$ cat src/rtl/serial_alu_seq.sv
// serial_alu_seq: bit-serial ALU (AND/OR/ADD/SLT with operand inversion).
// One 1-bit slice is reused LSB first; its carry is registered between bits.
// Optional feature macro: SLT_OVF_FIX_EN. When defined, SLT corrects its
// sign bit with signed overflow. When undefined, SLT uses the raw sum sign.
module serial_alu_seq #(
    parameter int WIDTH = 32
) (
    input  logic             clk,
    input  logic             rst,
    input  logic             in_valid,
    output logic             in_ready,
    input  logic [WIDTH-1:0] a,
    input  logic [WIDTH-1:0] b,
    input  logic [3:0]       ALUctl,
    output logic             out_valid,
    input  logic             out_ready,
    output logic [WIDTH-1:0] result,
    output logic             zero,
    output logic             carry_out,
    output logic             overflow
);

    localparam int CNT_W = $clog2(WIDTH + 1);

    typedef enum logic [1:0] {IDLE, RUN, DONE} state_t;

    state_t           state_q, state_d;
    logic [CNT_W-1:0] cnt_q;
    logic [WIDTH-1:0] a_q, b_q, sum_q;
    logic [3:0]       ctl_q;
    logic             carry_q;
    logic             cin_msb_q;

    logic             bits_done;
    logic             slice_sum, slice_carry;
    logic             is_arith;
    logic             fin_ovf, fin_set;
    logic [WIDTH-1:0] fin_result;

    // {sum, carry_next} of one slice; logic ops force the carry to 0
    function automatic logic [1:0] slice_fn(input logic ai, input logic bi,
                                            input logic ci, input logic [1:0] op);
        logic [1:0] r;
        r = 2'b00;
        case (op)
            2'b00:   r = {ai & bi, 1'b0};
            2'b01:   r = {ai | bi, 1'b0};
            default: r = {ai ^ bi ^ ci, (ai & bi) | (ai & ci) | (bi & ci)};
        endcase
        return r;
    endfunction

    assign bits_done = (cnt_q == CNT_W'(WIDTH));
    assign in_ready  = (state_q == IDLE);
    assign is_arith  = ctl_q[1];

    // Current bit slice; shifted operand registers present bit i at position 0
    always_comb begin
        {slice_sum, slice_carry} = slice_fn(a_q[0] ^ ctl_q[3], b_q[0] ^ ctl_q[2],
                                            carry_q, ctl_q[1:0]);
    end

    // Final result and flags once all bits are in; carry_q now holds carry out of MSB
    always_comb begin
        fin_ovf = is_arith ? (cin_msb_q ^ carry_q) : 1'b0;
`ifdef SLT_OVF_FIX_EN
        fin_set = sum_q[WIDTH-1] ^ fin_ovf;
`else
        fin_set = sum_q[WIDTH-1];
`endif
        fin_result = sum_q;
        if (ctl_q[1:0] == 2'b11) fin_result = {{(WIDTH-1){1'b0}}, fin_set};
    end

    // Next-state logic
    always_comb begin
        state_d = state_q;
        case (state_q)
            IDLE:    if (in_valid) state_d = RUN;
            RUN:     if (bits_done) state_d = DONE;
            DONE:    if (out_ready) state_d = IDLE;
            default: state_d = IDLE;
        endcase
    end

    // State register
    always_ff @(posedge clk) begin
        if (rst) state_q <= IDLE;
        else     state_q <= state_d;
    end

    // Operand capture, serial evaluation and result holding
    always_ff @(posedge clk) begin
        if (rst) begin
            cnt_q     <= '0;
            a_q       <= '0;
            b_q       <= '0;
            sum_q     <= '0;
            ctl_q     <= '0;
            carry_q   <= 1'b0;
            cin_msb_q <= 1'b0;
            out_valid <= 1'b0;
            result    <= '0;
            zero      <= 1'b0;
            carry_out <= 1'b0;
            overflow  <= 1'b0;
        end else begin
            case (state_q)
                IDLE: begin
                    if (in_valid) begin
                        a_q     <= a;
                        b_q     <= b;
                        ctl_q   <= ALUctl;
                        cnt_q   <= '0;
                        carry_q <= ALUctl[2];
                        sum_q   <= '0;
                    end
                end
                RUN: begin
                    if (!bits_done) begin
                        sum_q   <= {slice_sum, sum_q[WIDTH-1:1]};
                        a_q     <= a_q >> 1;
                        b_q     <= b_q >> 1;
                        carry_q <= slice_carry;
                        if (cnt_q == CNT_W'(WIDTH - 1)) cin_msb_q <= carry_q;
                        cnt_q   <= cnt_q + 1'b1;
                    end else begin
                        result    <= fin_result;
                        zero      <= (fin_result == '0);
                        carry_out <= carry_q;
                        overflow  <= fin_ovf;
                        out_valid <= 1'b1;
                    end
                end
                DONE: begin
                    if (out_ready) out_valid <= 1'b0;
                end
                default: ;
            endcase
        end
    end

endmodule

$ cat config.mk
export PLATFORM = ihp-sg13g2
export DESIGN_NAME = serial_alu_seq
export DESIGN_NICKNAME = d
export VERILOG_FILES = /design/src/rtl/serial_alu_seq.sv
export SDC_FILE = /design/constraint.sdc
export NUM_CORES = 1
export LEC_CHECK = 0
export ABC_CLOCK_PERIOD_IN_PS = 2690
export BUFFER_PORTS_ARGS = -buffer_cell sg13g2_buf_4
export CAP_MARGIN = 20
export CORE_ASPECT_RATIO = 2
export CORE_MARGIN = 17
export CORE_UTILIZATION = 52
export DETAILED_ROUTE_END_ITERATION = 8
export GPL_TIMING_DRIVEN = 0
export PLACE_DENSITY = 0.8
export SKIP_LAST_GASP = 1
export SYNTH_ARGS = -nofsm -noshare
export SYNTH_HDL_FRONTEND = slang
export SYNTH_SLANG_ARGS = --single-unit
$ cat constraint.sdc
create_clock -name clk -period 2.69 [get_ports clk]
set_clock_uncertainty 0.2 [all_clocks]
set_input_delay 0.269 -clock clk [delete_from_list [all_inputs] [get_ports clk]]
set_output_delay 0.269 -clock clk [all_outputs]
set_load 0.05 [all_outputs]
* Word-level counts from Yosys, hierarchy flattened
Cells that the tools add are included.
Widths: inputs -> output; s select.
** Word-level totals
- Flip-flop bits (word level) :: 146
- Output and inout port bits :: 37
- Word-level logic and storage cells :: 72
** Operators by class
- Add/sub/neg operators :: 1
- Eq/ne operators :: 10
- Muxes and demuxes :: 25
- Bitwise operators :: 12
- Reductions and logical operators :: 11
** Operators by type and width (number)
- $mux 32 :: 7
- $pmux 32 s2 :: 3
- $logic_not 32->1 :: 1
- $mux 6 :: 2
- $pmux 6 s2 :: 1
- $reduce_and 3->1 :: 4
- $ne 2x2->1 const B :: 4
- $add 6x1->6 const B :: 1
- $eq 6x5->1 const B :: 1
- $eq 6x6->1 const B :: 1
- $mux 2 :: 3
- $pmux 2 s3 :: 1
- $mux 1 :: 5
- $xor 1x1->1 :: 5
- $eq 2x1->1 const B :: 2
- $eq 2x2->1 const B :: 2
- $logic_not 2->1 :: 2
- $pmux 1 s2 :: 2
- $pmux 2 s2 :: 1
- $reduce_and 2->1 :: 2
- $reduce_bool 2->1 :: 2
- $and 1x1->1 :: 3
- $or 1x1->1 :: 3
- $not 1->1 :: 1

* Longest topological paths before layout
Gate-level depths: netlist of run 1.
- Word-level depth :: 7
- Mapped depth :: 9
- Gate-level depth less buffers :: 5

* Worst setup path before layout of run 1
No wires, ideal clock.
- Path kind :: register to register
- Start :: register state_q[0]
- End :: register a_q[0]
- Setup time :: 131 ps
- Arrival time :: 1220 ps
- Required time :: 2359 ps
- Slack :: 1140 ps
- Cell stages (with the launch flop) :: 8
- Clock period less this slack :: 1550 ps
- Cell sequence :: dfrbpq_1 -> buf_4 -> nor2_1 -> nand2_2 -> buf_4 -> buf_2 -> a221oi_1 -> nor3_2
** On the way
- Cells in the longest elaborated chain, start to end :: 3
- Elaborated cells on any way between the ends :: 7
- Those cells by class :: 3 x eq/ne; 1 x mux; 3 x reduce/logical
** Ends and longest elaborated chain
- start: declaration :: line 27 : state_t state_q, state_d;
- start signal: assignment :: line 89 : else state_q <= state_d;
- $logic_not 2->1 *
- via in_ready :: line 11 : output logic in_ready,
- $ne 2x2->1 (no source line) / $reduce_bool 2->1 (equally long branches)
- $reduce_and 3->1 (no source line)
- end signal: assignment :: line 122 : a_q <= a_q >> 1;
- end: declaration :: line 29 : logic [WIDTH-1:0] a_q, b_q, sum_q;
Mark *: on every way through the listed nets, which the timed path passes. The rest lies on a longest branch.
A chain may end at the register's enable or synchronous reset.

* Worst setup path after layout of run 1
- Start :: register cnt_q[0]
- End :: register a_q[17]
** On the way
- Cells in the longest elaborated chain, start to end :: 3
** Ends and longest elaborated chain
- start: declaration :: line 28 : logic [CNT_W-1:0] cnt_q;
- start signal: assignment :: line 126 : cnt_q <= cnt_q + 1'b1;
- $eq 6x6->1 :: line 53 : assign bits_done = (cnt_q == CNT_W'(WIDTH));
- $ne 2x2->1 (no source line)
- $reduce_and 3->1 (no source line)
No other way between the ends.

==> results.json, run 1 <==
{
  "design.core.area_um2": 26100,
  "detail_route.iter0.violations": 548,
  "number_of_different_library_cells_in_the_post_synthesis_netlist": 33,
  "ff2ff_path_depth": 12,
  "synth-warning-count": 1,
  "setup.worst_path.start": "cnt_q[0]$_SDFFE_PP0P_",
  "top_post_synthesis_cells_by_area": "sg13g2_dfrbpq_1, sg13g2_nor3_2, sg13g2_a221oi_1",
  "first_pass_grt_wire_length_um": 50000,
  "pre_repair_dr_iteration_count": 4,
  "cts_buffers": 49,
  "critPathKind": "reg2reg",
  "synth_top_cell_by_area": "sg13g2_dfrbpq_1",
  "start_kind": "flop",
  "fin_total_pwr_uw": 6280,
  "hp-class": "in2reg",
  "antennaDiodeCount": 0,
  "synth_largest_type_area_fraction": 0.515,
  "layout-drive-gt1-share": 0.254,
  "yosysSeqAreaShare": 0.515,
  "p_per_area_nw_per_um2": 319,
  "critical_path_required_ns": 2.74,
  "global_route.overflow_total": 0,
  "worst_r2r_startpoint": "cnt_q[0]$_SDFFE_PP0P_",
  "max_stage_delay_ns": 0.39,
  "min_delay_path_depth": 4,
  "failed_checks": "fanout limit",
  "min_period_over_period": 0.910,
  "ff2ff_setup_slack_ns": 0.24,
  "cts-resized-gates": 0,
  "synthesis.area_per_instance_um2": 18.6,
  "n_tap_cell": 0,
  "slew_viol_final": 0,
  "fanout_violations": 1,
  "ctsHtreeMaxLevel": 5,
  "worst_pin_slew_ns": 0.452,
  "finalNetCount": 1258,
  "worst_slew_margin_relative_to_its_limit": 0.820,
  "critical_path.endpoint_type": "flop",
  "drv_cap": 0,
  "setup-violations-final": 0,
  "timing_hold_violations_final": 0,
  "crit_end": "a_q[17]$_SDFFE_PP0P_",
  "worst_path_most_repeated_cell": "sg13g2_buf_1",
  "initial_core_util": 0.532,
  "crit-reg2reg-capture": "a_q[17]$_SDFFE_PP0P_",
  "cts.path.max_buffers": 3,
  "numClockSinks": 146,
  "place.detailed.instances": 1068,
  "period_minus_slack_ns": 2.45,
  "synth.ff_latch_count": 146,
  "setup_tns_ns": 0,
  "layout.cells.non_filler": 1198,
  "post-dp-hpwl_um": 23000,
  "detail_route.vias_per_cell": 5.87,
  "antenna_found_initial": 0,
  "tritoncts": "done",
  "vias": 7032,
  "f_max_mhz": 408,
  "io_buffers": 107,
  "placed_cell_area_um2": 17000,
  "wl_per_cell_um": 26.9,
  "run_status": "finished with violations",
  "globalplace.congestion": 0.513,
  "crit_slowest_cell": "sg13g2_dlygate4sd3_1",
  "gr-usage-all-layers": 0.112,
  "number_of_nets_with_antenna_violations_after_detailed_routing": 0,
  "drt-total-wl_um": 32200,
  "first_global_vias": 7084,
  "routedLengthmetal2_um": 19100,
  "worstSkewPairLatency_ns": 0.37,
  "dr_wl_metal4_um": 1640,
  "syn-cell-area_um2": 13900,
  "root_buffer": "sg13g2_buf_8",
  "critical_path_peak_fanout": 8,
  "die-width_um": 150,
  "fin_hold_ws_ns": 0.0116,
  "synthCells": 747,
  "power_leakage_uw": 0.577,
  "row_count": 60,
  "die_height_um": 265,
  "post-route-drc-count": 0,
  "max-vdd-ir-drop_mv": 8.25,
  "fp.dieArea_um2": 39700,
  "cp_data_arrival_time_ns": 2.50,
  "fin_area_um2": 19700,
  "worstPathCellList": "buf_16 > buf_1 > or4_1 > o21ai_1 > nand2_2 > buf_8 > buf_1 > buf_8 > buf_1 > nor2_2 > nor3_2 > dlygate4sd3_1",
  "cts.clk_slew.worst_paths_ns": 0.03,
  "synthesis_to_finish_area_growth_pct": 41.6,
  "design.portCount": 109,
  "metal3WireLength_um": 11400,
  "unrepaired_setup_endpoints_after_global_routing": "false",
  "grt_max_degree": 17
}
Yosys cell counts:
master	instances
sg13g2_a221oi_1	64
sg13g2_a21oi_2	1
sg13g2_nand2_2	2
sg13g2_nand3_1	35
sg13g2_nand2_1	50
sg13g2_or3_1	1
sg13g2_nand4_1	2
sg13g2_nor4_1	9
sg13g2_xor2_1	3
sg13g2_and2_1	65
sg13g2_nor3_1	7
sg13g2_a22oi_1	33
sg13g2_buf_8	19
sg13g2_nor4_2	1
sg13g2_nor2b_1	3
sg13g2_buf_1	28
sg13g2_buf_16	7
sg13g2_mux2_1	2
sg13g2_tiehi	1
sg13g2_buf_4	9
sg13g2_nor2_1	77
sg13g2_o21ai_1	12
sg13g2_inv_1	5
sg13g2_nand3b_1	3
sg13g2_nand2b_1	2
sg13g2_xnor2_1	2
sg13g2_buf_2	14
sg13g2_or4_1	1
sg13g2_nor3_2	60
sg13g2_dfrbpq_1	146
sg13g2_and4_2	1
sg13g2_nor2_2	34
sg13g2_a21oi_1	48
registers in the layout (all words and copies together) (netlist names):
name	cells
state_q	2
sum_q	32
a_q	32
b_q	32
zero	1
carry_q	1
cin_msb_q	1
out_valid	1
ctl_q	4
overflow	1
carry_out	1
result	32
cnt_q	6
through the flow:
step	setup slack [ns]	utilization
3_3_place_gp	1.13	0.632
3_5_place_dp	0.394	0.651
2_1_floorplan	1.14	-
5_1_grt	0.112	0.753
6_report	0.241	0.753
4_1_cts	0.244	0.753
layout by cell type, fill, tap and decap left out, types with 2 or more instances in the layout:
cell	Yosys	final
sg13g2_a21oi_1	48	48
sg13g2_nand2b_1	2	2
sg13g2_nand3b_1	3	3
sg13g2_tiehi	1	146
sg13g2_xnor2_1	2	2
sg13g2_nor2_1	77	77
sg13g2_nand3_1	35	35
sg13g2_nor2_2	34	34
sg13g2_nor3_1	7	7
sg13g2_dlygate4sd3_1	0	67
sg13g2_nand2_2	2	2
sg13g2_o21ai_1	12	12
sg13g2_buf_4	9	116
sg13g2_xor2_1	3	3
sg13g2_mux2_1	2	2
sg13g2_dfrbpq_1	146	146
sg13g2_buf_8	19	52
sg13g2_nand4_1	2	2
sg13g2_nor4_1	9	9
sg13g2_buf_2	14	14
sg13g2_inv_1	5	19
sg13g2_buf_16	7	23
sg13g2_nor3_2	60	60
sg13g2_nor2b_1	3	3
sg13g2_and2_1	65	65
sg13g2_a221oi_1	64	64
sg13g2_buf_1	28	97
sg13g2_nand2_1	50	50
sg13g2_a22oi_1	33	33
what timing repair did:
action,in CTS,in global routing
hold endpoints to repair,70,0
endpoints found under the setup margin,0,0
setup buffers,0,0
hold buffers,67,0
power by group:
part           total (uW)  switching (uW)  internal, uW
clock network        2580             804          1780
registers            3100            40.2          3060
logic                 599             296           303
total                6280            1140          5140
worst max-delay path, delay by kind of cell (launching register included):
| family | cells | cell delay (ns) |
|---|---|---|
| buffers and inverters | 7 | 1.26 |
| flip-flops | 1 | 0.20 |
| AO/OA/AOI/OAI | 1 | 0.20 |
| AND/OR/NAND/NOR | 4 | 0.49 |
area by class of cell:
cell class              instances  area [um^2]
fillers                      1098         6440
repair buffers                243         3150
clock inverters                14         76.2
multi-input cells             518         5490
flip-flops and latches        146         7150
tie cells                     146         1060
plain buffers                  77         1230
inverters                       5         27.2
clock buffers                  49         1500
how the worst min path moves through the flow:
stage | end | start
3_3_place_gp | result[30]$_SDFFE_PP0P_ | result[30]$_SDFFE_PP0P_
5_1_grt | a_q[30]$_SDFFE_PP0P_ | a[30]
2_1_floorplan | a_q[31]$_SDFFE_PP0P_ | a_q[31]$_SDFFE_PP0P_
3_5_place_dp | result[10]$_SDFFE_PP0P_ | result[10]$_SDFFE_PP0P_
4_1_cts | b_q[0]$_SDFFE_PP0P_ | b[0]
6_report | b_q[0]$_SDFFE_PP0P_ | b[0]
metal layers:
metal	vias up	global-route usage	share of wire
Metal4	3	0.00450	0.051
Metal1	3548	-	-
Metal3	237	0.138	0.35
Metal5	-	0	0.00062
Metal2	3244	0.326	0.59
kinds of logic after synthesis:
logic type | synth area share
flops | 0.515
xor+xnor | 0.00522
simple gates | 0.254
other cells | 0.000522
mux | 0.00261
buf+inv | 0.0902
compound gates | 0.133
Note: power is estimated with default switching activity, not from simulation.
==> run 2: changes to the inputs <==
ABC_AREA = 1   (was default)
PLACE_DENSITY = 0.81   (was 0.8)
==> results.json, run 2 <==
{
  "synth-warning-count": 1,
  "ff2ff_path_depth": 11,
  "run_status": "finished with violations",
  "setup-violations-final": 0,
  "post_synth_most_frequent_cells": "sg13g2_a21oi_1, sg13g2_dfrbpq_1, sg13g2_o21ai_1, sg13g2_nand2_1, sg13g2_nor2b_1",
  "root_buffer": "sg13g2_buf_8",
  "n_tap_cell": 0,
  "critical_path_peak_fanout": 8,
  "most_common_cell_after_layout_fill_and_taps_aside": "sg13g2_a21oi_1",
  "dr_wl_metal4_um": 3190,
  "syn-cell-area_um2": 12700,
  "post-route-drc-count": 0,
  "drv_cap": 0,
  "crit_slowest_cell": "sg13g2_buf_1",
  "timing_hold_violations_final": 0,
  "yosysSeqAreaShare": 0.561,
  "global_route.overflow_total": 0,
  "vias": 7448,
  "die-width_um": 145,
  "post-synth-top-count-cell": "sg13g2_a21oi_1",
  "cts.path.max_buffers": 3,
  "numClockSinks": 146,
  "f_max_mhz": 487,
  "most_used_cells_in_the_layout_excluding_fill_and_tap_cells": "sg13g2_a21oi_1, sg13g2_dfrbpq_1, sg13g2_tiehi",
  "drt-total-wl_um": 34000,
  "row_count": 58,
  "slew_viol_final": 0,
  "synth.ff_latch_count": 146,
  "number_of_nets_with_antenna_violations_after_detailed_routing": 0,
  "synth_largest_type_area_fraction": 0.561,
  "tritoncts": "done",
  "start_kind": "flop",
  "unrepaired_setup_endpoints_after_global_routing": "false",
  "synthesis_to_finish_area_growth_pct": 45.7,
  "min_period_over_period": 0.763,
  "wl_per_cell_um": 27.5,
  "post-dp-hpwl_um": 22400,
  "synthCells": 783,
  "holdPathEnd": "sum_q[0]$_SDFFE_PP0P_",
  "period_minus_slack_ns": 2.05,
  "worst_slew_margin_relative_to_its_limit": 0.899,
  "prevailing_post_synth_register_cell": "sg13g2_dfrbpq_1",
  "ff2ff_setup_slack_ns": 0.64,
  "critical_path_required_ns": 2.71,
  "ff_latch_area_um2": 7150,
  "min_delay_path_depth": 2,
  "fin_total_pwr_uw": 6280,
  "power_leakage_uw": 0.521,
  "max-vdd-ir-drop_mv": 3.93,
  "antenna_found_initial": 0,
  "ctsHtreeMaxLevel": 5,
  "critical_path.endpoint_type": "flop",
  "detail_route.vias_per_cell": 6.04,
  "cts.clk_slew.worst_paths_ns": 0.03,
  "top_post_synthesis_cells_by_area": "sg13g2_dfrbpq_1, sg13g2_a21oi_1, sg13g2_o21ai_1",
  "failed_checks": "fanout limit",
  "multiInputGateArea_um2": 4810,
  "worst_path_most_repeated_cell": "sg13g2_buf_1",
  "die_height_um": 255,
  "setup_tns_ns": 0,
  "hp-class": "reg2reg",
  "first_pass_grt_wire_length_um": 52400,
  "gr-usage-all-layers": 0.126,
  "worst_r2r_startpoint": "state_q[1]$_SDFFE_PP0P_",
  "fillCellCount": 950,
  "synth_top_cell_by_area": "sg13g2_dfrbpq_1",
  "cts_buffers": 49,
  "crit-reg2reg-capture": "b_q[29]$_SDFFE_PP0P_",
  "finalNetCount": 1294,
  "cts-resized-gates": 0,
  "critPathKind": "reg2reg",
  "worstHoldStart": "sum_q[0]$_SDFFE_PP0P_",
  "fanout_violations": 1,
  "globalplace.congestion": 0.518,
  "max_stage_delay_ns": 0.21,
  "routedLengthmetal2_um": 19200,
  "detail_route.iter0.violations": 676,
  "fp.dieArea_um2": 36900,
  "initial_core_util": 0.526,
  "pre_repair_dr_iteration_count": 5,
  "cp_data_arrival_time_ns": 2.07,
  "layout-drive-gt1-share": 0.165,
  "worst_pin_slew_ns": 0.254,
  "grt_max_degree": 17,
  "worstSkewPairLatency_ns": 0.37,
  "first_global_vias": 7192,
  "antennaDiodeCount": 0,
  "synthesis.area_per_instance_um2": 16.3,
  "number_of_different_library_cells_in_the_post_synthesis_netlist": 24,
  "design.portCount": 109,
  "metal3WireLength_um": 11600,
  "io_buffers": 107,
  "design.core.area_um2": 24200,
  "worstPathCellList": "nor2_1 > nand2_1 > buf_4 > buf_1 > nand2_2 > buf_8 > buf_1 > buf_4 > buf_1 > o21ai_1 > a21oi_1",
  "p_per_area_nw_per_um2": 339
}
-- run 2: changes by cell type after synthesis, sizes merged, moves of 14 or more --
cell	delta
inv	+14
a22oi	-33
nor2	-65
o21ai	+106
nand3	-30
nor2b	+62
nand2	+42
and2	-65
nor3	-65
a221oi	-64
a21oi	+161
-- run 2: final cells by class --
class,count,share of cell area
Clock buffer,49,0.0811
Inverter,19,0.00606
Timing Repair Buffer,243,0.172
Clock inverter,14,0.00411
Sequential cell,146,0.385
Buffer,65,0.0356
Multi-Input combinational cell,552,0.259
Tie cell,146,0.0571
-- run 2: what timing repair did --
item | CTS | global route
endpoints found under the hold margin | 72 | 0
hold buffers | 71 | 0
setup buffers | 0 | 0
-- run 2: critical path: cells and delay by family (launching register included) --
family	cells	cell delay, ns
buffers and inverters	6	0.93
and+or+nand+nor	3	0.30
AOI/OAI and AO/OA	2	0.27
DFF	1	0.20
-- run 2: layer usage --
| metal | GRT usage | vias up | share of wire |
|---|---|---|---|
| Metal1 | - | 3534 | - |
| Metal2 | 0.379 | 3465 | 0.57 |
| Metal3 | 0.144 | 443 | 0.34 |
| Metal4 | 0.0149 | 6 | 0.094 |
| Metal5 | 0 | - | 0.00065 |
-- run 2: logic make-up after synthesis --
kind of cell,synth area share
AND/OR/NAND/NOR,0.138
AO/OA/AOI/OAI,0.234
XOR/XNOR,0.00570
other,0.000570
buffers and inverters,0.0607
flip-flops,0.561
-- run 2: power breakdown --
group / total, uW / internal, uW / switching [uW]
combinational: 552 / 241 / 312
clock: 2590 / 1780 / 817
sequential: 3140 / 3080 / 52.5
-- run 2: metrics by stage --
| stage | worst slack [ns] | instance area, um^2 | util | hold WS (ns) | std cells |
|---|---|---|---|---|---|
| floorplan | 1.23 | 13800 | - | 0.0743 | 928 |
| global placement | 1.33 | 15300 | 0.634 | 0.0877 | 1035 |
| detailed placement | 0.743 | 15800 | 0.653 | 0.0970 | 1098 |
| CTS | 0.709 | 18500 | 0.766 | 0.105 | 1232 |
| global route | 0.503 | 18600 | 0.767 | 0.128 | 1234 |
| finish | 0.638 | 18600 | 0.767 | 0.101 | 1234 |
-- run 2: worst max path at each step --
| stage | from | endpoint | slack (ns) |
|---|---|---|---|
| after detailed placement | state_q[1]$_SDFFE_PP0P_ | a_q[25]$_SDFFE_PP0P_ | 0.74 |
| final | state_q[1]$_SDFFE_PP0P_ | b_q[29]$_SDFFE_PP0P_ | 0.64 |
| after global routing | state_q[1]$_SDFFE_PP0P_ | a_q[29]$_SDFFE_PP0P_ | 0.50 |
| after floorplan | state_q[1]$_SDFFE_PP0P_ | a_q[0]$_SDFFE_PP0P_ | 1.23 |
| after global placement | ctl_q[1]$_SDFFE_PP0P_ | result[23]$_SDFFE_PP0P_ | 1.33 |
| after CTS | state_q[1]$_SDFFE_PP0P_ | a_q[0]$_SDFFE_PP0P_ | 0.71 |
==> run 3: changes to the inputs <==
ABC_AREA = 0   (was 1)
ABC_CLOCK_PERIOD_IN_PS = 1970   (was 2690)
PLACE_DENSITY = 0.8   (was 0.81)
clock period = 1.97 ns   (was 2.69 ns; I/O delays follow)
==> results.json, run 3 (synthesis gave the netlist of run 1 again) <==
{
  "utilization": 0.759,
  "finalNetCount": 1265,
  "cp_data_arrival_time_ns": 1.89,
  "tritoncts": "done",
  "design.core.area_um2": 26100,
  "vias": 7134,
  "detail_route.vias_per_cell": 5.92,
  "die_height_um": 265,
  "cts.path.max_buffers": 3,
  "layout-drive-gt1-share": 0.270,
  "layout.cells.non_filler": 1205,
  "numClockSinks": 146,
  "io_buffers": 107,
  "worst_pin_slew_ns": 0.399,
  "n_tap_cell": 0,
  "die-width_um": 150,
  "worst_slew_margin_relative_to_its_limit": 0.841,
  "crit-reg2reg-capture": "b_q[19]$_SDFFE_PP0P_",
  "wl_per_cell_um": 26.9,
  "global_route.overflow_total": 0,
  "post-dp-hpwl_um": 23000,
  "holdPathEnd": "result[10]$_SDFFE_PP0P_",
  "f_max_mhz": 542,
  "critical_path.endpoint_type": "flop",
  "fp.dieArea_um2": 39700,
  "period_minus_slack_ns": 1.85,
  "p_per_area_nw_per_um2": 433,
  "global_route.usage.metal4": 0.00753,
  "antenna_found_initial": 0,
  "top_usage_layer": "Metal2",
  "unrepaired_setup_endpoints_after_global_routing": "false",
  "share_of_power_burned_in_combinational_logic": 0.097,
  "run_status": "finished with violations",
  "cts.clk_slew.worst_paths_ns": 0.03,
  "critPathKind": "reg2reg",
  "power_leakage_uw": 0.574,
  "gr-usage-all-layers": 0.113,
  "grt_use_metal3": 0.139,
  "cts_buffers": 49,
  "detail_route.iter0.violations": 586,
  "pre_repair_dr_iteration_count": 5,
  "internal-power_uw": 7030,
  "post-route-drc-count": 0,
  "first_global_vias": 7161,
  "min_delay_path_depth": 2,
  "gr-usage-metal2": 0.326,
  "globalplace.congestion": 0.513,
  "most_used_cells_in_the_layout_excluding_fill_and_tap_cells": "sg13g2_dfrbpq_1, sg13g2_tiehi, sg13g2_buf_4",
  "setup-violations-final": 0,
  "drv_cap": 0,
  "critical_path_peak_fanout": 8,
  "start_kind": "flop",
  "min_period_over_period": 0.937,
  "drt-total-wl_um": 32400,
  "root_buffer": "sg13g2_buf_8",
  "ff2ff_path_depth": 12,
  "worst_r2r_startpoint": "cnt_q[0]$_SDFFE_PP0P_",
  "ctsHtreeMaxLevel": 5,
  "hp-class": "reg2reg",
  "worstHoldStart": "result[10]$_SDFFE_PP0P_",
  "setup_tns_ns": 0,
  "max-vdd-ir-drop_mv": 12.0,
  "timing_hold_violations_final": 0,
  "critical_path_required_ns": 2.01,
  "initial_core_util": 0.532,
  "number_of_nets_with_antenna_violations_after_detailed_routing": 0,
  "failed_checks": "fanout limit",
  "power.share.sequential": 0.492,
  "worstSkewPairLatency_ns": 0.37,
  "ff2ff_setup_slack_ns": 0.12,
  "synthesis_to_finish_area_growth_pct": 42.7,
  "design.portCount": 109,
  "antennaDiodeCount": 0,
  "switching_share": 0.182,
  "first_pass_grt_wire_length_um": 50400,
  "share_of_total_power_in_the_clock_network": 0.411,
  "fanout_violations": 1,
  "grt_max_degree": 17,
  "slew_viol_final": 0,
  "row_count": 60,
  "power_switching_uw": 1570,
  "place.detailed.instances": 1068,
  "fin_total_pwr_uw": 8600
}
==> run 3: metrics by stage <==
stage	hold slack, ns	setup WS [ns]	area [um^2]
after floorplan	0.0818	0.420	15000
after global placement	0.0854	0.409	16500
after detailed placement	0.0899	-0.326	17000
after CTS	0.0983	0.00442	19800
after global routing	0.111	0.0214	19800
final	0.0932	0.124	19800
==> run 3: area by class of cell <==
class | count | area (um^2)
plain buffers | 77 | 1230
clock buffers | 49 | 1500
clock inverters | 14 | 76.2
fillers | 1081 | 6290
inverters | 5 | 27.2
multi-input cells | 518 | 5490
flip-flops and latches | 146 | 7150
tie cells | 146 | 1060
repair buffers | 250 | 3300
==> run 3: power groups by stage <==
| stage | Sequential (uW) | Clock, uW | Combinational [uW] |
|---|---|---|---|
| 2_1_floorplan | 4250 | 0 | 483 |
| 3_3_place_gp | 4260 | 0 | 653 |
| 3_5_place_dp | 4260 | 0 | 709 |
| 4_1_cts | 4230 | 3530 | 810 |
| 5_1_grt | 4240 | 3680 | 899 |
| 6_report | 4230 | 3530 | 831 |
==> run 3: layer usage <==
metal / part of all wire / wire (um) / vias up
Metal1: - / - / 3551
Metal2: 0.58 / 18800 / 3287
Metal3: 0.35 / 11500 / 294
Metal4: 0.066 / 2150 / 2
Metal5: 0.00019 / 6 / -
==> run 3: repair_timing <==
| action | 4_1_cts | 5_1_grt |
|---|---|---|
| hold buffers | 71 | 0 |
| setup endpoints to repair | 108 | 88 |
| gates resized for setup | 15 | 9 |
| pin swaps | 1 | 1 |
| setup buffers | 1 | 2 |
| hold endpoints to repair | 74 | 0 |
==> run 3: how the worst max path moves through the flow <==
stage / end / startpoint
finish: b_q[19]$_SDFFE_PP0P_ / cnt_q[0]$_SDFFE_PP0P_
global route: a_q[0]$_SDFFE_PP0P_ / cnt_q[0]$_SDFFE_PP0P_
CTS: b_q[24]$_SDFFE_PP0P_ / cnt_q[0]$_SDFFE_PP0P_
detailed placement: a_q[5]$_SDFFE_PP0P_ / cnt_q[0]$_SDFFE_PP0P_
global placement: zero$_SDFFE_PP0P_ / sum_q[31]$_SDFFE_PP0P_
floorplan: a_q[0]$_SDFFE_PP0P_ / state_q[0]$_SDFFE_PP0P_
==> run 3: critical path, cell delays in order, from the launching register on <==
cell             delay, ns
sg13g2_dfrbpq_1       0.20
sg13g2_buf_16         0.09
sg13g2_buf_2          0.11
sg13g2_or4_1          0.25
sg13g2_o21ai_1        0.11
sg13g2_buf_2          0.12
sg13g2_nand2_2        0.06
sg13g2_buf_8          0.08
sg13g2_buf_4          0.12
sg13g2_buf_8          0.10
sg13g2_buf_2          0.12
sg13g2_nor2_1         0.11
sg13g2_nor3_2         0.06
